--- src/rtl/updown_mod_counter_if.sv ---
// updown_mod_counter_if
// Groups the control inputs and status outputs of updown_mod_counter.
//   en      count enable          down    direction (1 = down)
//   sat     saturate mode         load    parallel load strobe
//   din     load value            clr_ovf clear sticky overflow
//   q       current count         tc      terminal count (combinational)
//   wrap    registered wrap pulse ovf     sticky overflow flag
// master drives the controls; slave is the counter itself.
interface updown_mod_counter_if #(
    parameter int unsigned WIDTH = 4
);
    logic             en;
    logic             down;
    logic             sat;
    logic             load;
    logic [WIDTH-1:0] din;
    logic             clr_ovf;
    logic [WIDTH-1:0] q;
    logic             tc;
    logic             wrap;
    logic             ovf;

    modport master (
        output en, down, sat, load, din, clr_ovf,
        input  q, tc, wrap, ovf
    );

    modport slave (
        input  en, down, sat, load, din, clr_ovf,
        output q, tc, wrap, ovf
    );
endinterface

--- src/rtl/updown_mod_counter.sv ---
// updown_mod_counter
// Parametrised synchronous up/down counter over 0..MAX with parallel load,
// wrap/saturate mode, terminal count, registered wrap pulse and sticky
// overflow flag. Digits cascade by feeding one counter's tc into the next
// counter's en.
//   clk  : rising-edge clock
//   nrst : synchronous active-low reset
//   bus  : control/status bundle (slave side), see updown_mod_counter_if
module updown_mod_counter #(
    parameter int unsigned WIDTH = 4,
    parameter int unsigned MAX   = (2**WIDTH) - 1
) (
    input  logic                  clk,
    input  logic                  nrst,
    updown_mod_counter_if.slave   bus
);
    localparam logic [WIDTH-1:0] MAXV = WIDTH'(MAX);

    logic [WIDTH-1:0] q_r;
    logic             wrap_r;
    logic             ovf_r;

    // Boundary tests are done on q before any arithmetic so the
    // increment never needs a carry bit beyond WIDTH.
    always_ff @(posedge clk) begin
        if (!nrst) begin
            q_r    <= '0;
            wrap_r <= 1'b0;
            ovf_r  <= 1'b0;
        end else begin
            wrap_r <= 1'b0;
            if (bus.clr_ovf) begin
                ovf_r <= 1'b0;
            end
            if (bus.load) begin
                q_r <= (bus.din > MAXV) ? MAXV : bus.din;
            end else if (bus.en) begin
                if (!bus.down) begin
                    if (q_r < MAXV) begin
                        q_r <= q_r + 1'b1;
                    end else begin
                        // Covers q==MAX and the unreachable q>MAX case.
                        // Assigned after the clear so a set event wins.
                        ovf_r <= 1'b1;
                        if (bus.sat) begin
                            q_r <= MAXV;
                        end else begin
                            q_r    <= '0;
                            wrap_r <= 1'b1;
                        end
                    end
                end else begin
                    if (q_r == '0) begin
                        ovf_r <= 1'b1;
                        if (!bus.sat) begin
                            q_r    <= MAXV;
                            wrap_r <= 1'b1;
                        end
                    end else if (q_r > MAXV) begin
                        q_r <= MAXV;
                    end else begin
                        q_r <= q_r - 1'b1;
                    end
                end
            end
        end
    end

    always_comb begin
        bus.q    = q_r;
        bus.wrap = wrap_r;
        bus.ovf  = ovf_r;
        bus.tc   = bus.en & ((~bus.down & (q_r == MAXV)) |
                             ( bus.down & (q_r == '0)));
    end
endmodule

--- src/flat_wrapper.sv ---
// flat-port wrapper written by rule: the top's interface ports become plain ports
module updown_mod_counter_flat 
#(
    parameter int unsigned WIDTH = 4,
    parameter int unsigned MAX   = (2**WIDTH) - 1
)
  (clk, nrst, bus_en, bus_down, bus_sat, bus_load, bus_din, bus_clr_ovf, bus_q, bus_tc, bus_wrap, bus_ovf);
  updown_mod_counter_if #(.WIDTH(WIDTH)) bus_i ();
  input  logic clk;
  input  logic nrst;
  input wire logic [$bits(bus_i.en)-1:0] bus_en;
  input wire logic [$bits(bus_i.down)-1:0] bus_down;
  input wire logic [$bits(bus_i.sat)-1:0] bus_sat;
  input wire logic [$bits(bus_i.load)-1:0] bus_load;
  input wire logic [$bits(bus_i.din)-1:0] bus_din;
  input wire logic [$bits(bus_i.clr_ovf)-1:0] bus_clr_ovf;
  output wire logic [$bits(bus_i.q)-1:0] bus_q;
  output wire logic [$bits(bus_i.tc)-1:0] bus_tc;
  output wire logic [$bits(bus_i.wrap)-1:0] bus_wrap;
  output wire logic [$bits(bus_i.ovf)-1:0] bus_ovf;
  assign bus_i.en = bus_en;
  assign bus_i.down = bus_down;
  assign bus_i.sat = bus_sat;
  assign bus_i.load = bus_load;
  assign bus_i.din = bus_din;
  assign bus_i.clr_ovf = bus_clr_ovf;
  assign bus_q = bus_i.q;
  assign bus_tc = bus_i.tc;
  assign bus_wrap = bus_i.wrap;
  assign bus_ovf = bus_i.ovf;
  updown_mod_counter #(.WIDTH(WIDTH), .MAX(MAX)) u_core (.clk(clk), .nrst(nrst), .bus(bus_i));
endmodule
--- config.mk ---
export PLATFORM = ihp-sg13g2
export DESIGN_NAME = updown_mod_counter_flat
export DESIGN_NICKNAME = d
export VERILOG_FILES = /design/src/rtl/updown_mod_counter_if.sv /design/src/rtl/updown_mod_counter.sv /design/src/flat_wrapper.sv
export SDC_FILE = /design/constraint.sdc
export NUM_CORES = 1
export LEC_CHECK = 0
export BUFFER_PORTS_ARGS = -buffer_cell sg13g2_buf_2
export CORE_AREA = 24 24 87 90
export DETAILED_ROUTE_END_ITERATION = 16
export DIE_AREA = 0 0 111 114
export MAX_ROUTING_LAYER = Metal4
export SYNTH_ARGS = -nofsm -noshare
export SYNTH_HDL_FRONTEND = slang
export SYNTH_SLANG_ARGS = --single-unit
--- constraint.sdc ---
create_clock -name clk -period 1.4 [get_ports clk]
set_input_delay 0.14 -clock clk [delete_from_list [all_inputs] [get_ports clk]]
set_output_delay 0.14 -clock clk [all_outputs]
set_load 0.01 [all_outputs]
==> impl_summary.md, run 1 <==
Global route
The residual overflow from global routing is 0. Entering global routing, the biggest net connects 9 pins. The first-pass GRT wire length is roughly 3.5 mm. The initial antenna violation count is 0.

The total routing resource utilization after global routing is 3.60%. The number of global-route vias before repair is between 500 and 600.

Placement
Buffers placed on the I/O ports in this run total 17. At the placement stage, the worst setup path has a slack of between 0.4 and 0.5 ns. Routability-driven placement finished with a final weighted congestion of roughly 0.63. Once detailed placement completed, the half-perimeter wirelength came to 1.81 mm. Summing all placed instances gives a cell area of 1090 µm².

Once placement completed, the tool counted placed cells totaling just over 90.

Clocking
Clock tree synthesis found a total of 6 sinks. The root buffer cell chosen for the clock tree is sg13g2_buf_2. The maximum level of the CTS H-tree is 1. The number of buffers created by CTS is 3. The post-CTS resize count is 0. The clock latency on the worst-skew pair is about 0.16 ns.

In this run the post-CTS setup repair buffer count came out at 0. The CTS tree is built. The clock input transition at the sequential cells of the worst setup and hold paths is 0.05 ns.

In this run the deepest clock path goes through 2 buffers. The number of buffers added to fix hold violations after cts is 0.

Yosys
The top cell type's share of synthesized area is between 30% and 40%. Yosys attributes the largest share of cell area to sg13g2_dfrbpq_1 (33%), sg13g2_a221oi_1 (8.1%), sg13g2_a21oi_1 (6.0%). The count of synthesis-stage warnings from yosys is 1. Counting every instance in the synthesized netlist gives 69. The leading area contributor after synthesis is sg13g2_dfrbpq_1.

The average cell area after synthesis is approximately 13 µm². The synthesized design contains 6 register bits. Sequential elements use approximately a third of the synthesized area. The netlist area before placement is ~900 µm².

After synthesis, the netlist uses 22 different library cells.

Drt
The first routing iteration left between 70 and 80 violations. The detailed-route via count is 536. For this block, the routed nets add up to about 2.2 mm of wire. The count of nets left with antenna violations once routing finished came out at 0. Dividing the detail-routed wire length by the instance count gives around 23 µm. After detailed routing, the wire length on Metal2 is 987 µm. Summed over all nets, wire length on Metal3 after detailed routing comes to ~1.2 mm. The first detailed-routing pass took 2 iterations. In the routed design, unresolved DRC markers number 0. The routed design uses 23 µm of Metal4 wire. The per-cell via count in the routed design is approximately 5.7.

Setup path
The data arrival time of the critical path is ~0.96 ns. The required arrival time at the worst endpoint is roughly 1.3 ns. The largest fanout of any net on the critical path is 7. STA classifies the critical path startpoint as a register. The worst setup path is of the register to primary output kind. The endpoint kind of the worst setup timing path is a primary output.

STA
For the finished layout, the period the worst path requires is about 1.1 ns. The max-slew violation total from the final report came to 0. On the final layout, the worst clock skew is about 0.012 ns. Of the available clock period, the critical path in the final layout requires around four fifths. The least setup slack across all paths after layout is between 0.2 and 0.3 ns. The number of hold violations in the final report is 0. Headroom to the max-slew limit came out at 93.1%.

For the pin with the worst max-slew slack, the measured transition is approximately 0.17 ns. The number of max-fanout violations in the final report came to 0. For the final routed database, the setup TNS stands at 0 ns. Setup repair after global routing left no endpoint under its margin.

The maximum clock frequency is roughly 0.9 GHz. Setup violations remaining at the end of the flow were counted as 0.

Run status
The flow ran to the end, and the final reports show no timing, DRC or antenna violations.

Flow run
Across the run, the number of max-cap violations was 0.

Finish
The post-synthesis to final-layout area growth is 24.2%. For this run, the number of standard cells in the final layout without fillers is 94. The number of diodes is 0. Of the cells placed in the final design, the portion with a size suffix greater than 1 is a little over a quarter. For this run, the post-layout net count is 107. The final cell area excluding filler cells is between 1000 and 1500 µm².

Floorplan
Once the floorplan was initialized, standard cells occupied between 20% and 30% of the core. Row generation in the floorplan step produced 16 rows. The area of the die is approximately 13000 µm². The vertical die dimension is around 110 µm.

The floorplan step defined a core boundary enclosing roughly 3800 µm². In this run the horizontal extent of the chip is between 100 and 150 µm. The number of tapcells is 0. For this design the top-level I/O count stands at 18.

Power and ir drop
Dividing total power by cell area gives a power density of ~390 nW/µm². In this run the static leakage power is 168 nW. The completed layout was analyzed and its total power is between 0.0004 and 0.0005 W.

The maximum resistive drop on vdd is between 0.9 and 1 mV.

Min path
The type of the tightest min-delay check is primary input to register.
==> cell usage after synthesis <==
| cell | n |
|---|---|
| sg13g2_xnor2_1 | 1 |
| sg13g2_dfrbpq_1 | 6 |
| sg13g2_nor3_1 | 6 |
| sg13g2_a22oi_1 | 1 |
| sg13g2_and2_1 | 6 |
| sg13g2_nor2b_2 | 2 |
| sg13g2_nand4_1 | 1 |
| sg13g2_nand3_1 | 4 |
| sg13g2_mux2_2 | 1 |
| sg13g2_inv_1 | 7 |
| sg13g2_a221oi_1 | 5 |
| sg13g2_nor2_1 | 7 |
| sg13g2_nand2_1 | 2 |
| sg13g2_tiehi | 1 |
| sg13g2_a21oi_1 | 6 |
| sg13g2_nand2b_1 | 4 |
| sg13g2_o21ai_1 | 3 |
| sg13g2_buf_2 | 1 |
| sg13g2_nand3b_1 | 2 |
| sg13g2_or2_1 | 1 |
| sg13g2_nor4_2 | 1 |
| sg13g2_and3_1 | 1 |
==> per-layer routing <==
metal | share of wire (%) | vias to the layer above | GRT usage (%)
Metal1 | - | 294 | -
Metal2 | 45 | 237 | 5.90
Metal3 | 54 | 5 | 4.55
Metal5 | 0 | - | -
Metal4 | 1.1 | 0 | 0
==> cell families after synthesis <==
family | Yosys count | synth area share (%)
AND/OR/NAND/NOR | 37 | 39.1
AO/OA/AOI/OAI | 15 | 18.3
buffers and inverters | 8 | 5.24
flip-flops | 6 | 32.7
XOR/XNOR | 1 | 1.61
multiplexers | 1 | 2.22
other | 1 | 0.806
==> power by group <==
| group | switching (W) | internal, W |
|---|---|---|
| clock network | 0.0000451 | 0.0000422 |
| registers | 0.0000111 | 0.000244 |
| logic | 0.0000475 | 0.0000429 |
==> worst max-delay path, cell delays in order, from the launching register on <==
cell and delay (ns):
sg13g2_dfrbpq_1 0.25, sg13g2_nor2b_2 0.20, sg13g2_and3_1 0.16, sg13g2_nor2_1 0.04, sg13g2_nor2_1 0.06, sg13g2_buf_2 0.09
==> sequential cells by signal, summed over array words and instances (netlist names) <==
name and count:
u_core.bus.wrap 1, u_core.bus.q 4, u_core.bus.ovf 1
==> path summary, 6_finish.rpt <==
check                        from         endpoint  slack (ns)  cells after the start
setup / recovery  u_core.bus.q[1]           bus_tc        0.30                      5
hold / removal            bus_sat  u_core.bus.wrap        0.18                      2
hold reg to reg    u_core.bus.ovf   u_core.bus.ovf        0.32                      2
setup reg to reg  u_core.bus.q[1]  u_core.bus.q[3]        0.40                      4
==> area by class of cell <==
cell class                      instances  area, µm²
Tie cell                                6       43.5
Fill cell                             281       2690
Sequential cell                         6        294
Clock buffer                            3       27.2
Timing Repair Buffer                   18        163
Inverter                                7       38.1
Multi-Input combinational cell         54        552
==> through the flow <==
stage,hold WS [ns],utilization [%]
after floorplan,0.199,-
after global placement,0.291,28.7
after detailed placement,0.317,28.7
after CTS,0.170,29.4
after global routing,0.183,29.4
final,0.176,29.4
==> placed cells by master, fill, tap and decap left out, types with 3 or more instances in the layout <==
master	instances
sg13g2_nand2b_1	4
sg13g2_a221oi_1	5
sg13g2_nor3_1	6
sg13g2_buf_2	21
sg13g2_inv_1	7
sg13g2_a21oi_1	6
sg13g2_o21ai_1	3
sg13g2_dfrbpq_1	6
sg13g2_nand3_1	4
sg13g2_and2_1	6
sg13g2_tiehi	6
sg13g2_nor2_1	7
No activity file was read; power rests on OpenSTA's default activity.
==> run 2: changes to the inputs <==
- clock period: 1.4 -> 1 ns (I/O delays scaled with it)
==> impl_summary.md, run 2 (synthesis results as in run 1) <==
Drt
The detailed-route via count is 551 (+2.8%). The per-cell via count in the routed design is 5.46 (-4.3%). The DRC violation count after routing is 0 (unchanged).

The routed wire length on Metal3 was 1.12 mm (-3.9%). The final antenna-violating net count is 0 (unchanged). The sum of routed wire length over all layers is 2.08 mm (-4.5%). The number of search-and-repair iterations in the first detailed-routing pass is 2 (unchanged). The Metal4 wire length is 0 µm (-100%).

The total routed wire length on the Metal2 layer is 959 µm (-2.8%). The detailed router's first-iteration violation count is 37 (-51%). The average wire per standard cell is 20.6 µm (-11%).

Setup path
Traced cell by cell, the critical path runs through nor2b_2, and3_1, nor2_1, nor2_1, buf_2. The largest fanout of any net on the critical path is 6 (-1). The most numerous cell type found on the critical path is sg13g2_nor2_1. The number of buffer and inverter instances along the worst setup path is 1 (unchanged). The required arrival time at the worst endpoint came to 0.90 ns (-0.36 ns). The critical path's largest stage delay is 0.21 ns (-0.04 ns).

The cell family with the largest share of critical-path delay is simple AND/OR/NAND/NOR gates. STA classifies the critical path startpoint as a register. The library cell contributing the largest single delay on the critical path is sg13g2_dfrbpq_2. The data arrival time of the critical path was 0.82 ns (-0.14 ns).

The setup path with the least slack is of type register to primary output. The logic depth of the worst setup path including buffers is 5 (unchanged). The worst setup path is captured at a primary output. The path depth of the worst reg2reg path is 5 (+1).

Clocking
The clock input transition at the sequential cells of the worst setup and hold paths is 0.04 ns (about the same). The clock sink total came to 6 (unchanged). The clock latency on the worst-skew pair is 0.15 ns (about the same). The number of buffers added to fix hold violations after cts is 0 (unchanged). CTS placed an instance of sg13g2_buf_2 at the clock tree root. The maximum level of the CTS H-tree is 1 (unchanged). The CTS tree is built. The worst-case clock buffer depth is 2 (unchanged). The number of buffers created by CTS is 3 (unchanged).

Global route
The largest net degree at the start of global routing came to 9 (unchanged). The initial antenna violation count is 0 (unchanged). The residual overflow from global routing is 0 (unchanged). The number of global-route vias before repair was 572 (unchanged).

The total routing resource utilization after global routing was 3.53% (-0.069 points). The first-pass GRT wire length is 3.43 mm (-2.1%).

Finish
The share of cells above drive strength 1 came to 30.7% (+4.1 points). The post-synthesis to final-layout area growth is 32.1%. The flip-flop count of the largest register, all copies and words added is 4 (unchanged). The top cell types in the final layout, fill and taps aside, are sg13g2_buf_2 (21), sg13g2_inv_1 (7), sg13g2_nor2_1 (7), sg13g2_buf_1 (7). The number of standard cells in the layout, taps in and fillers out is 101 (+7.4%).

Leaving out fill and tap cells, the most frequent cell in the layout is sg13g2_buf_2. The number of diodes was 0 (unchanged). The number of nets in the finished design is 114 (+6.5%). The final cell area excluding filler cells is 1190 µm² (+6.3%).

Floorplan
The starting density of the core is 23.7% (unchanged). The die span in x is 111 µm (unchanged). The number of I/O pins is 18 (unchanged). The area of the die is 12700 µm² (unchanged). The vertical die dimension is 114 µm (unchanged). The number of placement rows is 16 (unchanged). The number of tapcells is 0 (unchanged). The placeable core region is 3800 µm² (unchanged).

STA
The number of failing setup endpoints in the final timing report came to 0 (unchanged). The worst path uses between 90% and 100% of the clock period. The final-layout setup total negative slack is 0 ns (unchanged).

Setup repair after global routing left no endpoint under its margin. The normalized max-slew margin was 93.9% (+0.78 points). The number of hold violations in the final report is 0 (unchanged). The actual transition at the worst max-transition pin came to 0.154 ns (-0.0195 ns). The number of max-fanout violations in the final report is 0 (unchanged). Timing would allow up to 1.09 GHz. The worst path needs roughly 0.92 ns of the cycle, external delays included.

The final setup skew is 0.00365 ns (-0.00791 ns). The max-slew violation total from the final report is 0 (unchanged).

Flow run
The number of max-cap violations is 0 (unchanged).

Placement
The estimated wirelength of the detail-placed design came to 1.70 mm (-6.4%). The number of placed instances with taps included is 93 (+2.2%). The last weighted congestion value of the routability-driven placer was 0.631 (+0.25%).

The post-placement cell area is 1100 µm² (+1.2%). The number of port buffers is 17 (unchanged).

Min path
The path class of the tightest hold or removal check is primary input to register. The worst hold path cell count is 2 (unchanged).

Power and ir drop
The power density relative to cell area is 515 nW/µm² (+33%). The maximum resistive drop on vdd was 2.15 mV (+120%). The reported leakage power is 165 nW (-1.8%).

Run status
The run finished with clean final reports.
## run 2: stage by stage
stage               hold slack [ns]  util (%)  power, W  setup WS, ns
finish                        0.139      31.3  0.000612        0.0813
global route                  0.144      31.3  0.000655       0.00862
CTS                           0.138      30.5  0.000610        0.0181
detailed placement            0.294      29.0  0.000489        0.0579
global placement              0.287      29.0  0.000489        0.0764
floorplan                     0.159         -  0.000439         0.106
## run 2: routing by layer
layer   track usage (%)  share of wire, %  up-vias
Metal1                -                 -      310
Metal2             5.67                46      241
Metal3             4.55                54        0
Metal4                0                 0        0
Metal5                -                 0        -
## run 2: path summary, 6_finish.rpt
check	startpoint	to	slack, ns
min reg2reg	u_core.bus.ovf	u_core.bus.ovf	0.31
min	bus_sat	u_core.bus.wrap	0.14
max reg2reg	u_core.bus.q[1]	u_core.bus.q[3]	0.09
max	u_core.bus.q[1]	bus_tc	0.08
## run 2: area by class of cell
type,instances,area (µm²)
fillers,274,2610
flip-flops and latches,6,299
repair buffers,25,214
multi-input cells,54,566
inverters,7,38.1
clock buffers,3,27.2
tie cells,6,43.5
## run 2: report_power, final
group	internal, W	total, W	switching [W]
logic	0.0000686	0.000140	0.0000710
registers	0.000346	0.000359	0.0000139
clock network	0.0000589	0.000113	0.0000543
total	0.000473	0.000612	0.000139
## run 2: what timing repair did
item,in CTS,in global routing
setup buffers,3,2
cloned,0,0
gates resized for setup,1,5
endpoints found under the setup margin,1,4
==> run 3: changes to the inputs <==
- RECOVER_POWER: not set -> 25
==> impl_summary.md, run 3 (synthesis results as in run 1) <==
STA
The number of hold violations in the final report came to 0 (unchanged). The maximum clock frequency is 1.09 GHz (-0.20%). The number of max-fanout violations in the final report was 0 (unchanged). Setup repair after global routing left no endpoint under its margin. The number of failing setup endpoints in the final timing report is 0 (unchanged). The normalized max-slew margin is 93.8% (about the same). The final setup skew is 0.00367 ns (+0.0000199 ns).

The final-layout setup total negative slack is 0 ns (unchanged). The tightest hold margin is 0.139 ns (+0.000260 ns). The post-route clock period utilization was 92.1% (+0.18 points). The actual transition at the worst max-transition pin is 0.156 ns (+0.00169 ns). The clock period minus final worst setup slack came to 0.921 ns (+0.00185 ns).

The max-slew violation total from the final report is 0 (unchanged).

Power and ir drop
The share of power burned in the clock network is 18.5% (about the same). The internal power of the cells came to 0.000473 W (about the same). The maximum resistive drop on vdd is 2.15 mV (about the same). The reported leakage power is 165 nW (-0.11%).

The power density relative to cell area is 517 nW/µm² (+0.29%). The share of total power in sequential cells is 58.7% (about the same). The fraction of power spent switching nets was 22.8% (+0.032 points).

The combinational cell fraction of total power came to 22.8% (about the same). The power spent charging and discharging nets is 0.000139 W (+0.12%).

Clocking
The CTS tree is built. The worst-case clock buffer depth is 2 (unchanged). The clock latency on the worst-skew pair came to 0.15 ns (about the same). The clock input transition at the sequential cells of the worst setup and hold paths came to 0.04 ns (about the same).

CTS placed an instance of sg13g2_buf_2 at the clock tree root. The number of buffers added to fix hold violations after cts came to 0 (unchanged). The number of buffers created by CTS is 3 (unchanged). The clock sink total is 6 (unchanged). The maximum level of the CTS H-tree is 1 (unchanged).

Floorplan
The area of the die is 12700 µm² (unchanged). The number of I/O pins was 18 (unchanged). The vertical die dimension was 114 µm (unchanged). The number of placement rows came to 16 (unchanged). The starting density of the core was 23.7% (unchanged). The die span in x is 111 µm (unchanged). The placeable core region came to 3800 µm² (unchanged).

The number of tapcells is 0 (unchanged).

Drt
The total routed wire length on the Metal2 layer came to 933 µm (-2.7%). The final antenna-violating net count was 0 (unchanged). The sum of routed wire length over all layers is 2.07 mm (-0.34%). The detailed router's first-iteration violation count is 51 (+38%). The detailed-route via count is 556 (+0.91%).

The per-cell via count in the routed design is 5.50 (+0.91%). The DRC violation count after routing is 0 (unchanged). The average wire per standard cell is 20.5 µm (-0.34%).

The routed wire length on Metal3 is 1.13 mm (+0.62%). The number of search-and-repair iterations in the first detailed-routing pass came to 3 (+1). The Metal4 wire length came to 10 µm (+10 µm).

Finish
The number of diodes is 0 (unchanged). The count of filler cells inserted in the layout is 276 (+0.73%). The core utilization of the finished layout is 31.2% (-0.095 points). The most frequent standard cell in the layout excluding fill and tap cells is sg13g2_buf_2. The number of nets in the finished design was 114 (unchanged). The sequential cell area in the final layout is 299 µm² (unchanged). Leaving out fill and tap cells, the most frequent cells in the layout are sg13g2_buf_2 (19), sg13g2_buf_1 (9), sg13g2_inv_1 (7), sg13g2_nor2_1 (7). The flip-flop count of the largest register, all copies and words added is 4 (unchanged). Relative to the synthesized area, the layout overhead comes to 31.7%. The share of cells above drive strength 1 is 28.7% (-2.0 points). The area occupied by multi-input gates is 566 µm² (unchanged).

Global route
The initial antenna violation count was 0 (unchanged). The first-pass GRT wire length is 3.43 mm (unchanged). The residual overflow from global routing is 0 (unchanged). The total routing resource utilization after global routing is 3.53% (unchanged). The number of global-route vias before repair is 572 (unchanged). The largest net degree at the start of global routing is 9 (unchanged).

Setup path
The startpoint class of the critical path is a register. The largest fanout of any net on the critical path is 6 (unchanged). The critical path is of the register to primary output type.

The data arrival time of the critical path is 0.82 ns (about the same). The capture instance of the worst register-to-register path is u_core.bus.q[3]. The required arrival time at the worst endpoint is 0.90 ns (about the same).

The path depth of the worst reg2reg path came to 5 (unchanged). The register-to-register setup slack was 0.09 ns (about the same). The endpoint kind of the worst setup timing path is a primary output. The startpoint of the most critical register-to-register path is u_core.bus.q[1].

Flow run
The number of max-cap violations was 0 (unchanged).

Run status
The flow ran to the end, and the final reports show no timing, DRC or antenna violations.

Min path
The tightest min-delay check is of the primary input to register type. The terminating pin of the worst hold path is u_core.bus.wrap. The worst hold path cell count was 2 (unchanged). The startpoint identified for the worst hold timing path is bus_sat.

Placement
The estimated wirelength of the detail-placed design was 1.70 mm (unchanged). The number of port buffers is 17 (unchanged). The last weighted congestion value of the routability-driven placer was 0.631 (unchanged).
run 3: timing repair:
action | 4_1_cts | 5_1_grt
pin swaps | 0 | 0
resized for setup | 1 | 5
endpoints found under the setup margin | 1 | 4
setup buffers | 3 | 2
run 3: metal layers:
| metal | share of wire [%] | track usage [%] | vias up |
|---|---|---|---|
| Metal1 | - | - | 309 |
| Metal3 | 54 | 4.55 | 2 |
| Metal4 | 0.48 | 0 | 0 |
| Metal5 | 0 | - | - |
| Metal2 | 45 | 5.67 | 245 |
run 3: worst max path at each step:
stage / startpoint / to / slack [ns] / cells past startpoint
floorplan: u_core.bus.q[1] / u_core.bus.q[3] / 0.11 / 4
global placement: u_core.bus.q[0] / u_core.bus.q[2] / 0.08 / 4
detailed placement: u_core.bus.q[1] / u_core.bus.q[3] / 0.06 / 4
CTS: u_core.bus.q[1] / bus_tc / 0.02 / 5
global route: u_core.bus.q[0] / bus_tc / 0.009 / 5
finish: u_core.bus.q[1] / bus_tc / 0.08 / 5
run 3: layout make-up:
cell class,count,area share (%)
Sequential cell,6,25.3
Inverter,7,3.22
Multi-Input combinational cell,54,47.8
Tie cell,6,3.68
Clock buffer,3,2.30
Timing Repair Buffer,25,17.8
run 3: power groups by stage:
stage	combinational [W]	clock (W)	sequential (W)
after CTS	0.000134	0.000120	0.000356
final	0.000139	0.000113	0.000359
after global routing	0.000158	0.000136	0.000361
after global placement	0.000129	0	0.000360
after floorplan	0.0000782	0	0.000361
after detailed placement	0.000129	0	0.000360
run 3: through the flow:
| stage | power [W] | instances | setup WS, ns | cell area, µm² |
|---|---|---|---|---|
| 6_report | 0.000612 | 101 | 0.0795 | 1180 |
| 4_1_cts | 0.000610 | 99 | 0.0181 | 1160 |
| 2_1_floorplan | 0.000439 | 74 | 0.106 | 936 |
| 3_5_place_dp | 0.000489 | 93 | 0.0579 | 1100 |
| 3_3_place_gp | 0.000489 | 93 | 0.0764 | 1100 |
| 5_1_grt | 0.000655 | 101 | 0.00862 | 1180 |
run 3: worst max-delay path, stage by stage (launching register included):
cell	delay, ns
sg13g2_dfrbpq_2	0.21
sg13g2_nor2b_2	0.13
sg13g2_and3_1	0.14
sg13g2_nor2_1	0.04
sg13g2_nor2_1	0.06
sg13g2_buf_2	0.09
